<file path="config.mk">
export PLATFORM = ihp-sg13g2
export DESIGN_NAME = link_tx_scheduler_flat
export DESIGN_NICKNAME = d
export VERILOG_FILES = /design/src/rtl/link_tx_scheduler_pkg.sv /design/src/rtl/link_tx_scheduler_if.sv /design/src/rtl/link_tx_scheduler_rr_arbiter.sv /design/src/rtl/link_tx_scheduler.sv /design/src/flat_wrapper.sv
export SDC_FILE = /design/constraint.sdc
export NUM_CORES = 1
export LEC_CHECK = 0
export BUFFER_PORTS_ARGS = -buffer_cell sg13g2_buf_2
export CAP_MARGIN = 20
export CORE_MARGIN = 30
export CORE_UTILIZATION = 40
export DETAILED_ROUTE_END_ITERATION = 7
export PLACE_DENSITY_LB_ADDON = 0.1
export SLEW_MARGIN = 15
export SYNTH_ARGS = -nofsm -noshare
export SYNTH_HDL_FRONTEND = slang
export SYNTH_SLANG_ARGS = --single-unit
</file>
<file path="constraint.sdc">
create_clock -name clk -period 1.6 [get_ports clk]
set_input_delay 0.08 -clock clk [delete_from_list [all_inputs] [get_ports clk]]
set_output_delay 0.08 -clock clk [all_outputs]
set_load 0.02 [all_outputs]
</file>
<file path="src/rtl/link_tx_scheduler_pkg.sv">
// Shared definitions for the link transmit scheduler: state encoding,
// data width and default timing/retry limits.
package link_pkg;

  localparam int DATA_W          = 32;
  localparam int DEF_TIMEOUT_CYC = 1024;
  localparam int DEF_MAX_RETRY   = 3;

  typedef enum logic [1:0] {
    ST_IDLE    = 2'd0,
    ST_START   = 2'd1,
    ST_BUSY    = 2'd2,
    ST_RECOVER = 2'd3
  } state_t;

endpackage

</file>
<file path="src/rtl/link_tx_scheduler_if.sv">
// Bundle of requester-side and sender-side signals of the scheduler.
// Handshake: a requester holds ch_req high (level) with stable ch_data
// until it sees its ch_done or ch_err pulse; the sender gets a one-cycle
// snd_start and answers with a one-cycle snd_done; snd_abort resets the
// sender when an attempt is given up. dbg_state exposes the FSM state.
interface link_tx_scheduler_if #(
  parameter int NUM_CH = 4
);
  import link_pkg::*;

  logic [NUM_CH-1:0]        ch_req;
  logic [DATA_W*NUM_CH-1:0] ch_data;
  logic [NUM_CH-1:0]        ch_grant;
  logic [NUM_CH-1:0]        ch_done;
  logic [NUM_CH-1:0]        ch_err;
  logic                     snd_start;
  logic [DATA_W-1:0]        snd_data;
  logic                     snd_done;
  logic                     snd_abort;
  logic                     busy;
  logic [15:0]              retry_total;
  state_t                   dbg_state;

  // Scheduler side
  modport master (
    input  ch_req, ch_data, snd_done,
    output ch_grant, ch_done, ch_err, snd_start, snd_data, snd_abort,
           busy, retry_total, dbg_state
  );

  // Requesters/sender/environment side
  modport slave (
    output ch_req, ch_data, snd_done,
    input  ch_grant, ch_done, ch_err, snd_start, snd_data, snd_abort,
           busy, retry_total, dbg_state
  );

endinterface

</file>
<file path="src/rtl/link_tx_scheduler_rr_arbiter.sv">
// Combinational round-robin picker: first set request at or after ptr,
// wrapping around. Returns a one-hot grant, its index and a found flag.
module rr_arbiter #(
  parameter int NUM_CH = 4,
  parameter int IW     = (NUM_CH > 1) ? $clog2(NUM_CH) : 1
) (
  input  logic [NUM_CH-1:0] req,
  input  logic [IW-1:0]     ptr,
  output logic [NUM_CH-1:0] grant,
  output logic [IW-1:0]     idx,
  output logic              any
);

  logic [IW-1:0] cand;

  // Scan channels in priority order starting from ptr
  always_comb begin
    grant = '0;
    idx   = '0;
    any   = 1'b0;
    cand  = '0;
    for (int i = 0; i < NUM_CH; i++) begin
      cand = IW'((int'(ptr) + i) % NUM_CH);
      if (!any && req[cand]) begin
        any         = 1'b1;
        grant[cand] = 1'b1;
        idx         = cand;
      end
    end
  end

endmodule

</file>
<file path="src/rtl/link_tx_scheduler.sv">
// Shares one transmit sender between NUM_CH requesters. Round-robin grant,
// start pulse, wait for done; a watchdog aborts and retries stalled
// attempts up to MAX_RETRY times before reporting an error.
module link_tx_scheduler
  import link_pkg::*;
#(
  parameter int NUM_CH      = 4,
  parameter int TIMEOUT_CYC = DEF_TIMEOUT_CYC,
  parameter int MAX_RETRY   = DEF_MAX_RETRY
) (
  input logic                clk,
  input logic                rst,
  link_tx_scheduler_if.master bus
);

  localparam int IW = (NUM_CH > 1) ? $clog2(NUM_CH) : 1;
  localparam int TW = $clog2(TIMEOUT_CYC + 1);
  localparam int RW = (MAX_RETRY > 0) ? $clog2(MAX_RETRY + 1) : 1;

  state_t            state, state_n;
  logic [NUM_CH-1:0] grant_r;
  logic [IW-1:0]     idx_r;
  logic [IW-1:0]     ptr;
  logic [TW-1:0]     timer;
  logic [RW-1:0]     retry_cnt;
  logic [15:0]       retry_total;
  logic [NUM_CH-1:0] done_r;
  logic [NUM_CH-1:0] err_r;

  logic [NUM_CH-1:0] arb_grant;
  logic [IW-1:0]     arb_idx;
  logic              arb_any;

  logic              timeout;
  logic              can_retry;
  logic [IW-1:0]     next_ptr;

  // FSM strobes
  logic              do_grant;
  logic              do_retry;
  logic              fin_done;
  logic              fin_err;

  rr_arbiter #(.NUM_CH(NUM_CH), .IW(IW)) u_arb (
    .req   (bus.ch_req),
    .ptr   (ptr),
    .grant (arb_grant),
    .idx   (arb_idx),
    .any   (arb_any)
  );

  assign timeout   = (timer == TW'(TIMEOUT_CYC - 1));
  assign can_retry = (retry_cnt < RW'(MAX_RETRY));
  assign next_ptr  = (idx_r == IW'(NUM_CH - 1)) ? '0 : idx_r + 1'b1;

  // State register
  always_ff @(posedge clk) begin
    if (rst) state <= ST_IDLE;
    else     state <= state_n;
  end

  // Next-state logic and datapath strobes; done has priority over timeout
  always_comb begin
    state_n  = state;
    do_grant = 1'b0;
    do_retry = 1'b0;
    fin_done = 1'b0;
    fin_err  = 1'b0;
    case (state)
      ST_IDLE: begin
        if (arb_any) begin
          do_grant = 1'b1;
          state_n  = ST_START;
        end
      end
      ST_START: state_n = ST_BUSY;
      ST_BUSY: begin
        if (bus.snd_done) begin
          fin_done = 1'b1;
          state_n  = ST_IDLE;
        end else if (timeout) begin
          if (can_retry) begin
            do_retry = 1'b1;
            state_n  = ST_RECOVER;
          end else begin
            fin_err = 1'b1;
            state_n = ST_IDLE;
          end
        end
      end
      ST_RECOVER: state_n = ST_START;
      default:    state_n = ST_IDLE;
    endcase
  end

  // Grant, pointer, timer, retry counters and completion pulses
  always_ff @(posedge clk) begin
    if (rst) begin
      grant_r     <= '0;
      idx_r       <= '0;
      ptr         <= '0;
      timer       <= '0;
      retry_cnt   <= '0;
      retry_total <= '0;
      done_r      <= '0;
      err_r       <= '0;
    end else begin
      done_r <= '0;
      err_r  <= '0;
      if (do_grant) begin
        grant_r   <= arb_grant;
        idx_r     <= arb_idx;
        retry_cnt <= '0;
      end
      if (state == ST_START)     timer <= '0;
      else if (state == ST_BUSY) timer <= timer + 1'b1;
      if (do_retry) begin
        retry_cnt <= retry_cnt + 1'b1;
        if (retry_total != 16'hFFFF) retry_total <= retry_total + 16'd1;
      end
      if (fin_done) begin
        done_r  <= grant_r;
        grant_r <= '0;
        ptr     <= next_ptr;
      end
      if (fin_err) begin
        err_r   <= grant_r;
        grant_r <= '0;
        ptr     <= next_ptr;
      end
    end
  end

  assign bus.ch_grant    = grant_r;
  assign bus.ch_done     = done_r;
  assign bus.ch_err      = err_r;
  assign bus.snd_start   = (state == ST_START);
  assign bus.snd_abort   = (state == ST_RECOVER);
  assign bus.busy        = (state != ST_IDLE);
  assign bus.retry_total = retry_total;
  assign bus.dbg_state   = state;
  assign bus.snd_data    = (|grant_r) ? bus.ch_data[int'(idx_r)*DATA_W +: DATA_W]
                                      : '0;

endmodule
</file>
<file path="src/flat_wrapper.sv">
// flat-port wrapper written by rule: the top's interface ports become plain ports
module link_tx_scheduler_flat import link_pkg::*;
#(
  parameter int NUM_CH      = 4,
  parameter int TIMEOUT_CYC = DEF_TIMEOUT_CYC,
  parameter int MAX_RETRY   = DEF_MAX_RETRY
)
  (clk, rst, bus_ch_req, bus_ch_data, bus_snd_done, bus_ch_grant, bus_ch_done, bus_ch_err, bus_snd_start, bus_snd_data, bus_snd_abort, bus_busy, bus_retry_total, bus_dbg_state);
  link_tx_scheduler_if #(.NUM_CH(NUM_CH)) bus_i ();
  input logic clk;
  input logic rst;
  input wire logic [$bits(bus_i.ch_req)-1:0] bus_ch_req;
  input wire logic [$bits(bus_i.ch_data)-1:0] bus_ch_data;
  input wire logic [$bits(bus_i.snd_done)-1:0] bus_snd_done;
  output wire logic [$bits(bus_i.ch_grant)-1:0] bus_ch_grant;
  output wire logic [$bits(bus_i.ch_done)-1:0] bus_ch_done;
  output wire logic [$bits(bus_i.ch_err)-1:0] bus_ch_err;
  output wire logic [$bits(bus_i.snd_start)-1:0] bus_snd_start;
  output wire logic [$bits(bus_i.snd_data)-1:0] bus_snd_data;
  output wire logic [$bits(bus_i.snd_abort)-1:0] bus_snd_abort;
  output wire logic [$bits(bus_i.busy)-1:0] bus_busy;
  output wire logic [$bits(bus_i.retry_total)-1:0] bus_retry_total;
  output wire logic [$bits(bus_i.dbg_state)-1:0] bus_dbg_state;
  assign bus_i.ch_req = bus_ch_req;
  assign bus_i.ch_data = bus_ch_data;
  assign bus_i.snd_done = bus_snd_done;
  assign bus_ch_grant = bus_i.ch_grant;
  assign bus_ch_done = bus_i.ch_done;
  assign bus_ch_err = bus_i.ch_err;
  assign bus_snd_start = bus_i.snd_start;
  assign bus_snd_data = bus_i.snd_data;
  assign bus_snd_abort = bus_i.snd_abort;
  assign bus_busy = bus_i.busy;
  assign bus_retry_total = bus_i.retry_total;
  assign bus_dbg_state = bus_i.dbg_state;
  link_tx_scheduler #(.NUM_CH(NUM_CH), .TIMEOUT_CYC(TIMEOUT_CYC), .MAX_RETRY(MAX_RETRY)) u_core (.clk(clk), .rst(rst), .bus(bus_i));
endmodule
</file>
==> results of run 1 <==
[critical path: stages, from the launching register on]
cell and delay, ps:
dfrbpq_1 240, nand4_1 170, buf_2 130, or4_1 290
nor4_1 260, mux2_1 220, and2_1 70
[metrics by stage]
| stage | std cells | utilization | power, uW |
|---|---|---|---|
| floorplan | 407 | - | 2289 |
| global placement | 614 | 0.5589 | 2630 |
| detailed placement | 614 | 0.5589 | 2642 |
| CTS | 624 | 0.5680 | 3107 |
| global route | 625 | 0.5686 | 3207 |
| finish | 625 | 0.5686 | 3080 |
[logic make-up (layout without fill, tap and decap cells)]
kind of cell              after synthesis  in the layout
other                                   1             47
DFF                                    47             47
muxes                                  36             36
xor gates and xnor gates               12             12
AOI/OAI and AO/OA                      60             60
and+or+nand+nor                       167            167
buffers and inverters                  38            256
[registers in the layout, summed over array words and instances, names as in the netlist]
register,count
u_core.bus.dbg_state,2
u_core.bus.ch_grant,4
u_core.bus.retry_total,16
u_core.bus.ch_err,4
u_core.bus.ch_done,4
u_core.retry_cnt,2
u_core.idx_r,2
u_core.timer,11
u_core.ptr,2
[per-layer routing]
metal	routed length [um]	part of all wire	track usage
Metal4	808	0.040	0.003775
Metal3	7461	0.37	0.1057
Metal2	11750	0.59	0.2166
Metal5	0	0	0
[power groups by stage]
stage | Clock, uW | Combinational (uW) | Sequential [uW]
final | 465 | 968 | 1650
after global routing | 526 | 1030 | 1650
after CTS | 485 | 976 | 1650
after detailed placement | 0 | 973 | 1670
after global placement | 0 | 962 | 1670
after floorplan | 0 | 626 | 1660
[cell type report]
| cell class | instances | area, um^2 |
|---|---|---|
| tie cells | 47 | 341.1 |
| clock buffers | 9 | 130.6 |
| clock inverters | 1 | 5.443 |
| fillers | 875 | 6463 |
| flip-flops and latches | 47 | 2302 |
| multi-input cells | 275 | 3605 |
| inverters | 12 | 65.32 |
| repair buffers | 234 | 2067 |
[synthesized netlist by cell type]
cell | number | area [um^2]
dfrbpq_1 | 47 | 2302
o21ai_1 | 23 | 208.7
nor3_2 | 1 | 16.33
buf_4 | 1 | 14.52
nand4_1 | 12 | 130.6
nor3_1 | 8 | 72.58
nand3b_1 | 4 | 50.80
nand2_1 | 21 | 152.4
nor4_1 | 4 | 43.55
nor2_1 | 28 | 203.2
a21o_1 | 3 | 38.10
a221oi_1 | 4 | 58.06
or4_1 | 1 | 14.52
nand3_1 | 12 | 108.9
or2_1 | 2 | 18.14
mux4_1 | 32 | 1219
and3_1 | 1 | 12.70
tiehi | 1 | 7.258
a21oi_2 | 2 | 29.03
xor2_1 | 7 | 101.6
buf_8 | 1 | 23.59
nor2b_1 | 39 | 353.8
nor4_2 | 1 | 21.77
nand2b_1 | 8 | 72.58
inv_1 | 12 | 65.32
and4_1 | 4 | 58.06
and2_1 | 14 | 127.0
a21oi_1 | 25 | 226.8
buf_1 | 24 | 174.2
or3_1 | 7 | 88.91
a22oi_1 | 3 | 32.55
xnor2_1 | 5 | 72.58
mux2_1 | 4 | 72.58
[how the worst min path moves through the flow]
| stage | slack [ps] | cells past startpoint | from | endpoint |
|---|---|---|---|---|
| final | 40 | 2 | rst | u_core.idx_r[1] |
| after floorplan | 190 | 2 | bus_snd_done | u_core.bus.ch_done[1] |
| after global placement | 280 | 2 | rst | u_core.idx_r[1] |
| after detailed placement | 280 | 2 | rst | u_core.idx_r[1] |
| after global routing | 10 | 2 | rst | u_core.idx_r[1] |
| after CTS | 20 | 2 | rst | u_core.idx_r[1] |
==> results_dict.tcl, run 1 <==
set metrics [dict create \
    io_pins 200 \
    postSynthAreaPerCell_um2 17.15 \
    clk_root_buffer_cell "buf_4" \
    synth_xor_xnor_area_share 0.02813 \
    tightest_slew_ps 288.8 \
    drtPass1Iterations 4 \
    drv_fanout 0 \
    n_tap_cell 0 \
    coreArea_um2 14980 \
    dieArea_um2 34010 \
    report.final.hold_viol_count 0 \
    post-dp-hpwl_um 17570 \
    drive_above_1_share 0.3456 \
    area_delta_synth_final_pct 37.53 \
    worst-setup-path-type "flip-flop to flip-flop" \
    r2r-end "u_core.bus.retry_total[6]" \
    cts.hold.buffers_added 0 \
    yosys_warnings 1 \
    intPower_uw 2347 \
    power_frac_comb 0.314 \
    place_congestion 0.5796 \
    cts.sinks 47 \
    p_leak_uw 0.4413 \
    synth_comb_area_leader "simple AND/OR/NAND/NOR gates" \
    rr_worst_depth 6 \
    synth.yosys.seq_area_share 0.3718 \
    critPathMaxFanout 7 \
    finalSetupTns_ps 0 \
    ctsResizeCount 0 \
    setup_viol 0 \
    antenna_found_initial 0 \
    routed_wl_um 20020 \
    crit_start "u_core.timer[0]" \
    powerDensity_nw_per_um2 361.7 \
    synthMuxAreaShare 0.2086 \
    dpl_cell_area_um2 8372 \
    wl_per_cell_um 32.04 \
    vias 3488 \
    synth_simple_gate_area_frac 0.2496 \
    power_switching_share 0.2378 \
    clkTransAtPathRegs_ps 50 \
    cp_data_arrival_time_ps 1610 \
    clk_latency_ps 230 \
    status "complete, no violations" \
    synthCells 361 \
    rr_startpoint "u_core.timer[0]" \
    setup_ws_ps 119.2 \
    peakVddDrop_mv 3.959 \
    seqPwrFrac 0.535 \
    grt_setup_unrepaired "false" \
    drc 0 \
    gr-total-overflow 0 \
    min_period_over_period 0.9255 \
    die_x_um 184.4 \
    die_height_um 184.4 \
    portBuffers 199 \
    synth_compound_area_frac 0.09579 \
    dp_slack_ps 142.8 \
    cp-start-kind "flip-flop" \
    synth_cell_types 33 \
    slew_headroom 0.8848 \
    cts_setup_buffers 0 \
    clockBufferDepth 2 \
    skew_ps 7.052 \
    clockPowerShare 0.151 \
    fmax_mhz 675.3 \
    mostFrequentLayoutCells "buf_2, dfrbpq_1, tiehi" \
    initial_core_util 0.4134 \
    htree_num_levels 3 \
    grt_max_degree 9 \
    grt_pass1_vias 3562 \
    ant_nets 0 \
    worstSetupEndpointType "flip-flop" \
    num_antenna_cells 0 \
    rows 32 \
    ys_ff_latch 47 \
    finalCriticalPeriod_ps 1481 \
    drt-initial-drc-count 148 \
    drv_cap 0 \
    grt_usage 0.07834 \
    p_sw_uw 732.5 \
    postLayoutCellArea_um2 8517 \
    final_common_cell "buf_2" \
    worstSetupEndpoint "u_core.bus.retry_total[6]" \
    min_path_type "input port to flip-flop" \
    maxSlewViolCount 0 \
    fin_nets 761 \
    numCtsBuffers 9 \
    reg2reg_slack_ps 120 \
    syn-cell-area_um2 6193 \
    cts_tree "done" \
    grt_pass1_wl_um 28390 \
    hold_slack_ps 37.27 \
    worstPathRequired_ps 1730 \
    routed_via_density 5.581 \
]
No activity file was read; power rests on OpenSTA's default activity.
==> run 2, diff against run 1 <==
- SETUP_SLACK_MARGIN: default -> 0.15
- clock period: 1.6 -> 1.48 ns (I/O delays scaled with it)
==> results_dict.tcl, run 2 (synthesized netlist as in run 1, its figures left out) <==
set metrics [dict create \
    powerDensity_nw_per_um2 385.7 \
    grt_pass1_vias 3489 \
    setup_ws_ps 194.3 \
    maxSlewViolCount 0 \
    path_depth 6 \
    rows 32 \
    skew_ps 10.64 \
    p_leak_uw 0.4299 \
    mostFrequentLayoutCells "buf_2, tiehi, dfrbpq_1" \
    largest_register_ffs 16 \
    crit_path_max_incr_delay_ps 220 \
    dp.cells 613 \
    numCtsBuffers 9 \
    top_register "u_core.bus.retry_total" \
    routed.top_layer "Metal4" \
    n_tap_cell 0 \
    p_sw_uw 790.2 \
    worstHoldStart "bus_ch_req[2]" \
    slew_headroom 0.9010 \
    min_path_type "input port to flip-flop" \
    io_pins 200 \
    grt_pass1_wl_um 27830 \
    clockBufferDepth 2 \
    power_switching_share 0.2365 \
    cp-start-kind "flip-flop" \
    route.layer.metal2.wl_um 11880 \
    rr_worst_depth 6 \
    report.final.hold_viol_count 0 \
    post-dp-hpwl_um 17130 \
    finalCriticalPeriod_ps 1286 \
    seqPwrFrac 0.535 \
    fmax_mhz 777.8 \
    peakVddDrop_mv 5.358 \
    reg2reg_slack_ps 190 \
    drc 0 \
    dp_slack_ps 103.6 \
    intPower_uw 2550 \
    drtPass1Iterations 4 \
    clkTransAtPathRegs_ps 40 \
    fin_nets 765 \
    path_buf_inv 1 \
    power_frac_comb 0.316 \
    finalSetupTns_ps 0 \
    place_congestion 0.5862 \
    status "complete, no violations" \
    gr-total-overflow 0 \
    wl_per_cell_um 31.27 \
    die_x_um 184.4 \
    worst-setup-path-type "flip-flop to flip-flop" \
    num_antenna_cells 0 \
    antenna_found_initial 0 \
    die_height_um 184.4 \
    dieArea_um2 34010 \
    reg_top3 "u_core.bus.retry_total x16, u_core.timer x11" \
    vias 3469 \
    cts_tree "done" \
    crit_start "u_core.timer[2]" \
    cts.hold.buffers_added 0 \
    crit_path_top_delay_cell "or4_1" \
    drt-initial-drc-count 196 \
    fin_cells 629 \
    crit_chain "nand4_1 -> or4_1 -> buf_8 -> o21ai_1 -> mux2_1 -> nor2_2" \
    setup_viol 0 \
    min_delay_path_depth 3 \
    coreArea_um2 14980 \
    design_power_total_uw 3341 \
    clockPowerShare 0.149 \
    routed_wl_um 19670 \
    drive_above_1_share 0.3816 \
    grt_setup_unrepaired "true" \
    drv_cap 0 \
    drv_fanout 0 \
    cts.sinks 47 \
    portBuffers 199 \
    worstPathRequired_ps 1590 \
    ant_nets 0 \
    path_delay_family "simple AND/OR/NAND/NOR gates" \
    final_common_cell "buf_2" \
    hold_slack_ps 76.56 \
    clk_latency_ps 230 \
    critPathMaxFanout 7 \
    worstSetupEndpointType "flip-flop" \
    routed-wl-metal4_um 340 \
    rr_startpoint "u_core.timer[2]" \
    dr_wl_metal3_um 7448 \
    grt_usage 0.07592 \
    area_delta_synth_final_pct 39.88 \
    tightest_slew_ps 248.3 \
    initial_core_util 0.4134 \
    cp_data_arrival_time_ps 1390 \
    grt_max_degree 9 \
    min_period_over_period 0.8687 \
    htree_num_levels 3 \
    routed_via_density 5.515 \
    clk_root_buffer_cell "buf_4" \
]
run 2: cell count changes in the layout (fill, tap and decap cells not counted), moves of 4 or more:
cell | previous run | this run
buf_2 | 203 | 207
buf_4 | 9 | 15
dfrbpq_1 | 47 | 41
buf_1 | 31 | 24
dfrbpq_2 | 0 | 6
run 2: final timing paths:
| check | end |
|---|---|
| min reg2reg | u_core.bus.ch_err[1] |
| max reg2reg | u_core.ptr[0] |
| max | u_core.ptr[0] |
| min | u_core.bus.ch_grant[2] |
run 2: worst register-to-register path: stages, from the launching register on:
cell	delay (ps)
dfrbpq_1	210
nand4_1	200
or4_1	220
buf_8	100
o21ai_1	190
mux2_1	220
nor2_2	50
run 2: cell type report:
cell class / instances / area [um^2]
clock inverters: 1 / 5.443
fillers: 887 / 6318
inverters: 12 / 65.32
multi-input cells: 275 / 3643
flip-flops and latches: 47 / 2313
clock buffers: 9 / 130.6
tie cells: 47 / 341.1
repair buffers: 238 / 2163
run 2: repair_timing:
| action | 4_1_cts | 5_1_grt |
|---|---|---|
| resized for setup | 6 | 17 |
| endpoints found under the setup margin | 42 | 49 |
| pin swaps | 4 | 4 |
| setup buffers | 2 | 4 |
run 2: routing by layer:
metal,vias up,global-route usage
Metal1,1871,-
Metal2,1539,0.2115
Metal3,59,0.1024
Metal4,0,0.002083
Metal5,-,0
run 2: per-stage QoR:
step,utilization,instance area (um^2)
global route,0.5782,8662
CTS,0.5719,8568
global placement,0.5595,8381
finish,0.5782,8662
detailed placement,0.5595,8381
floorplan,-,6537
run 2: power by group through the flow:
stage | logic [uW] | clock network [uW] | registers [uW]
after detailed placement | 1040 | 0 | 1810
after CTS | 1050 | 522 | 1790
after global routing | 1120 | 562 | 1790
final | 1060 | 498 | 1790
after floorplan | 677 | 0 | 1800
after global placement | 1030 | 0 | 1810
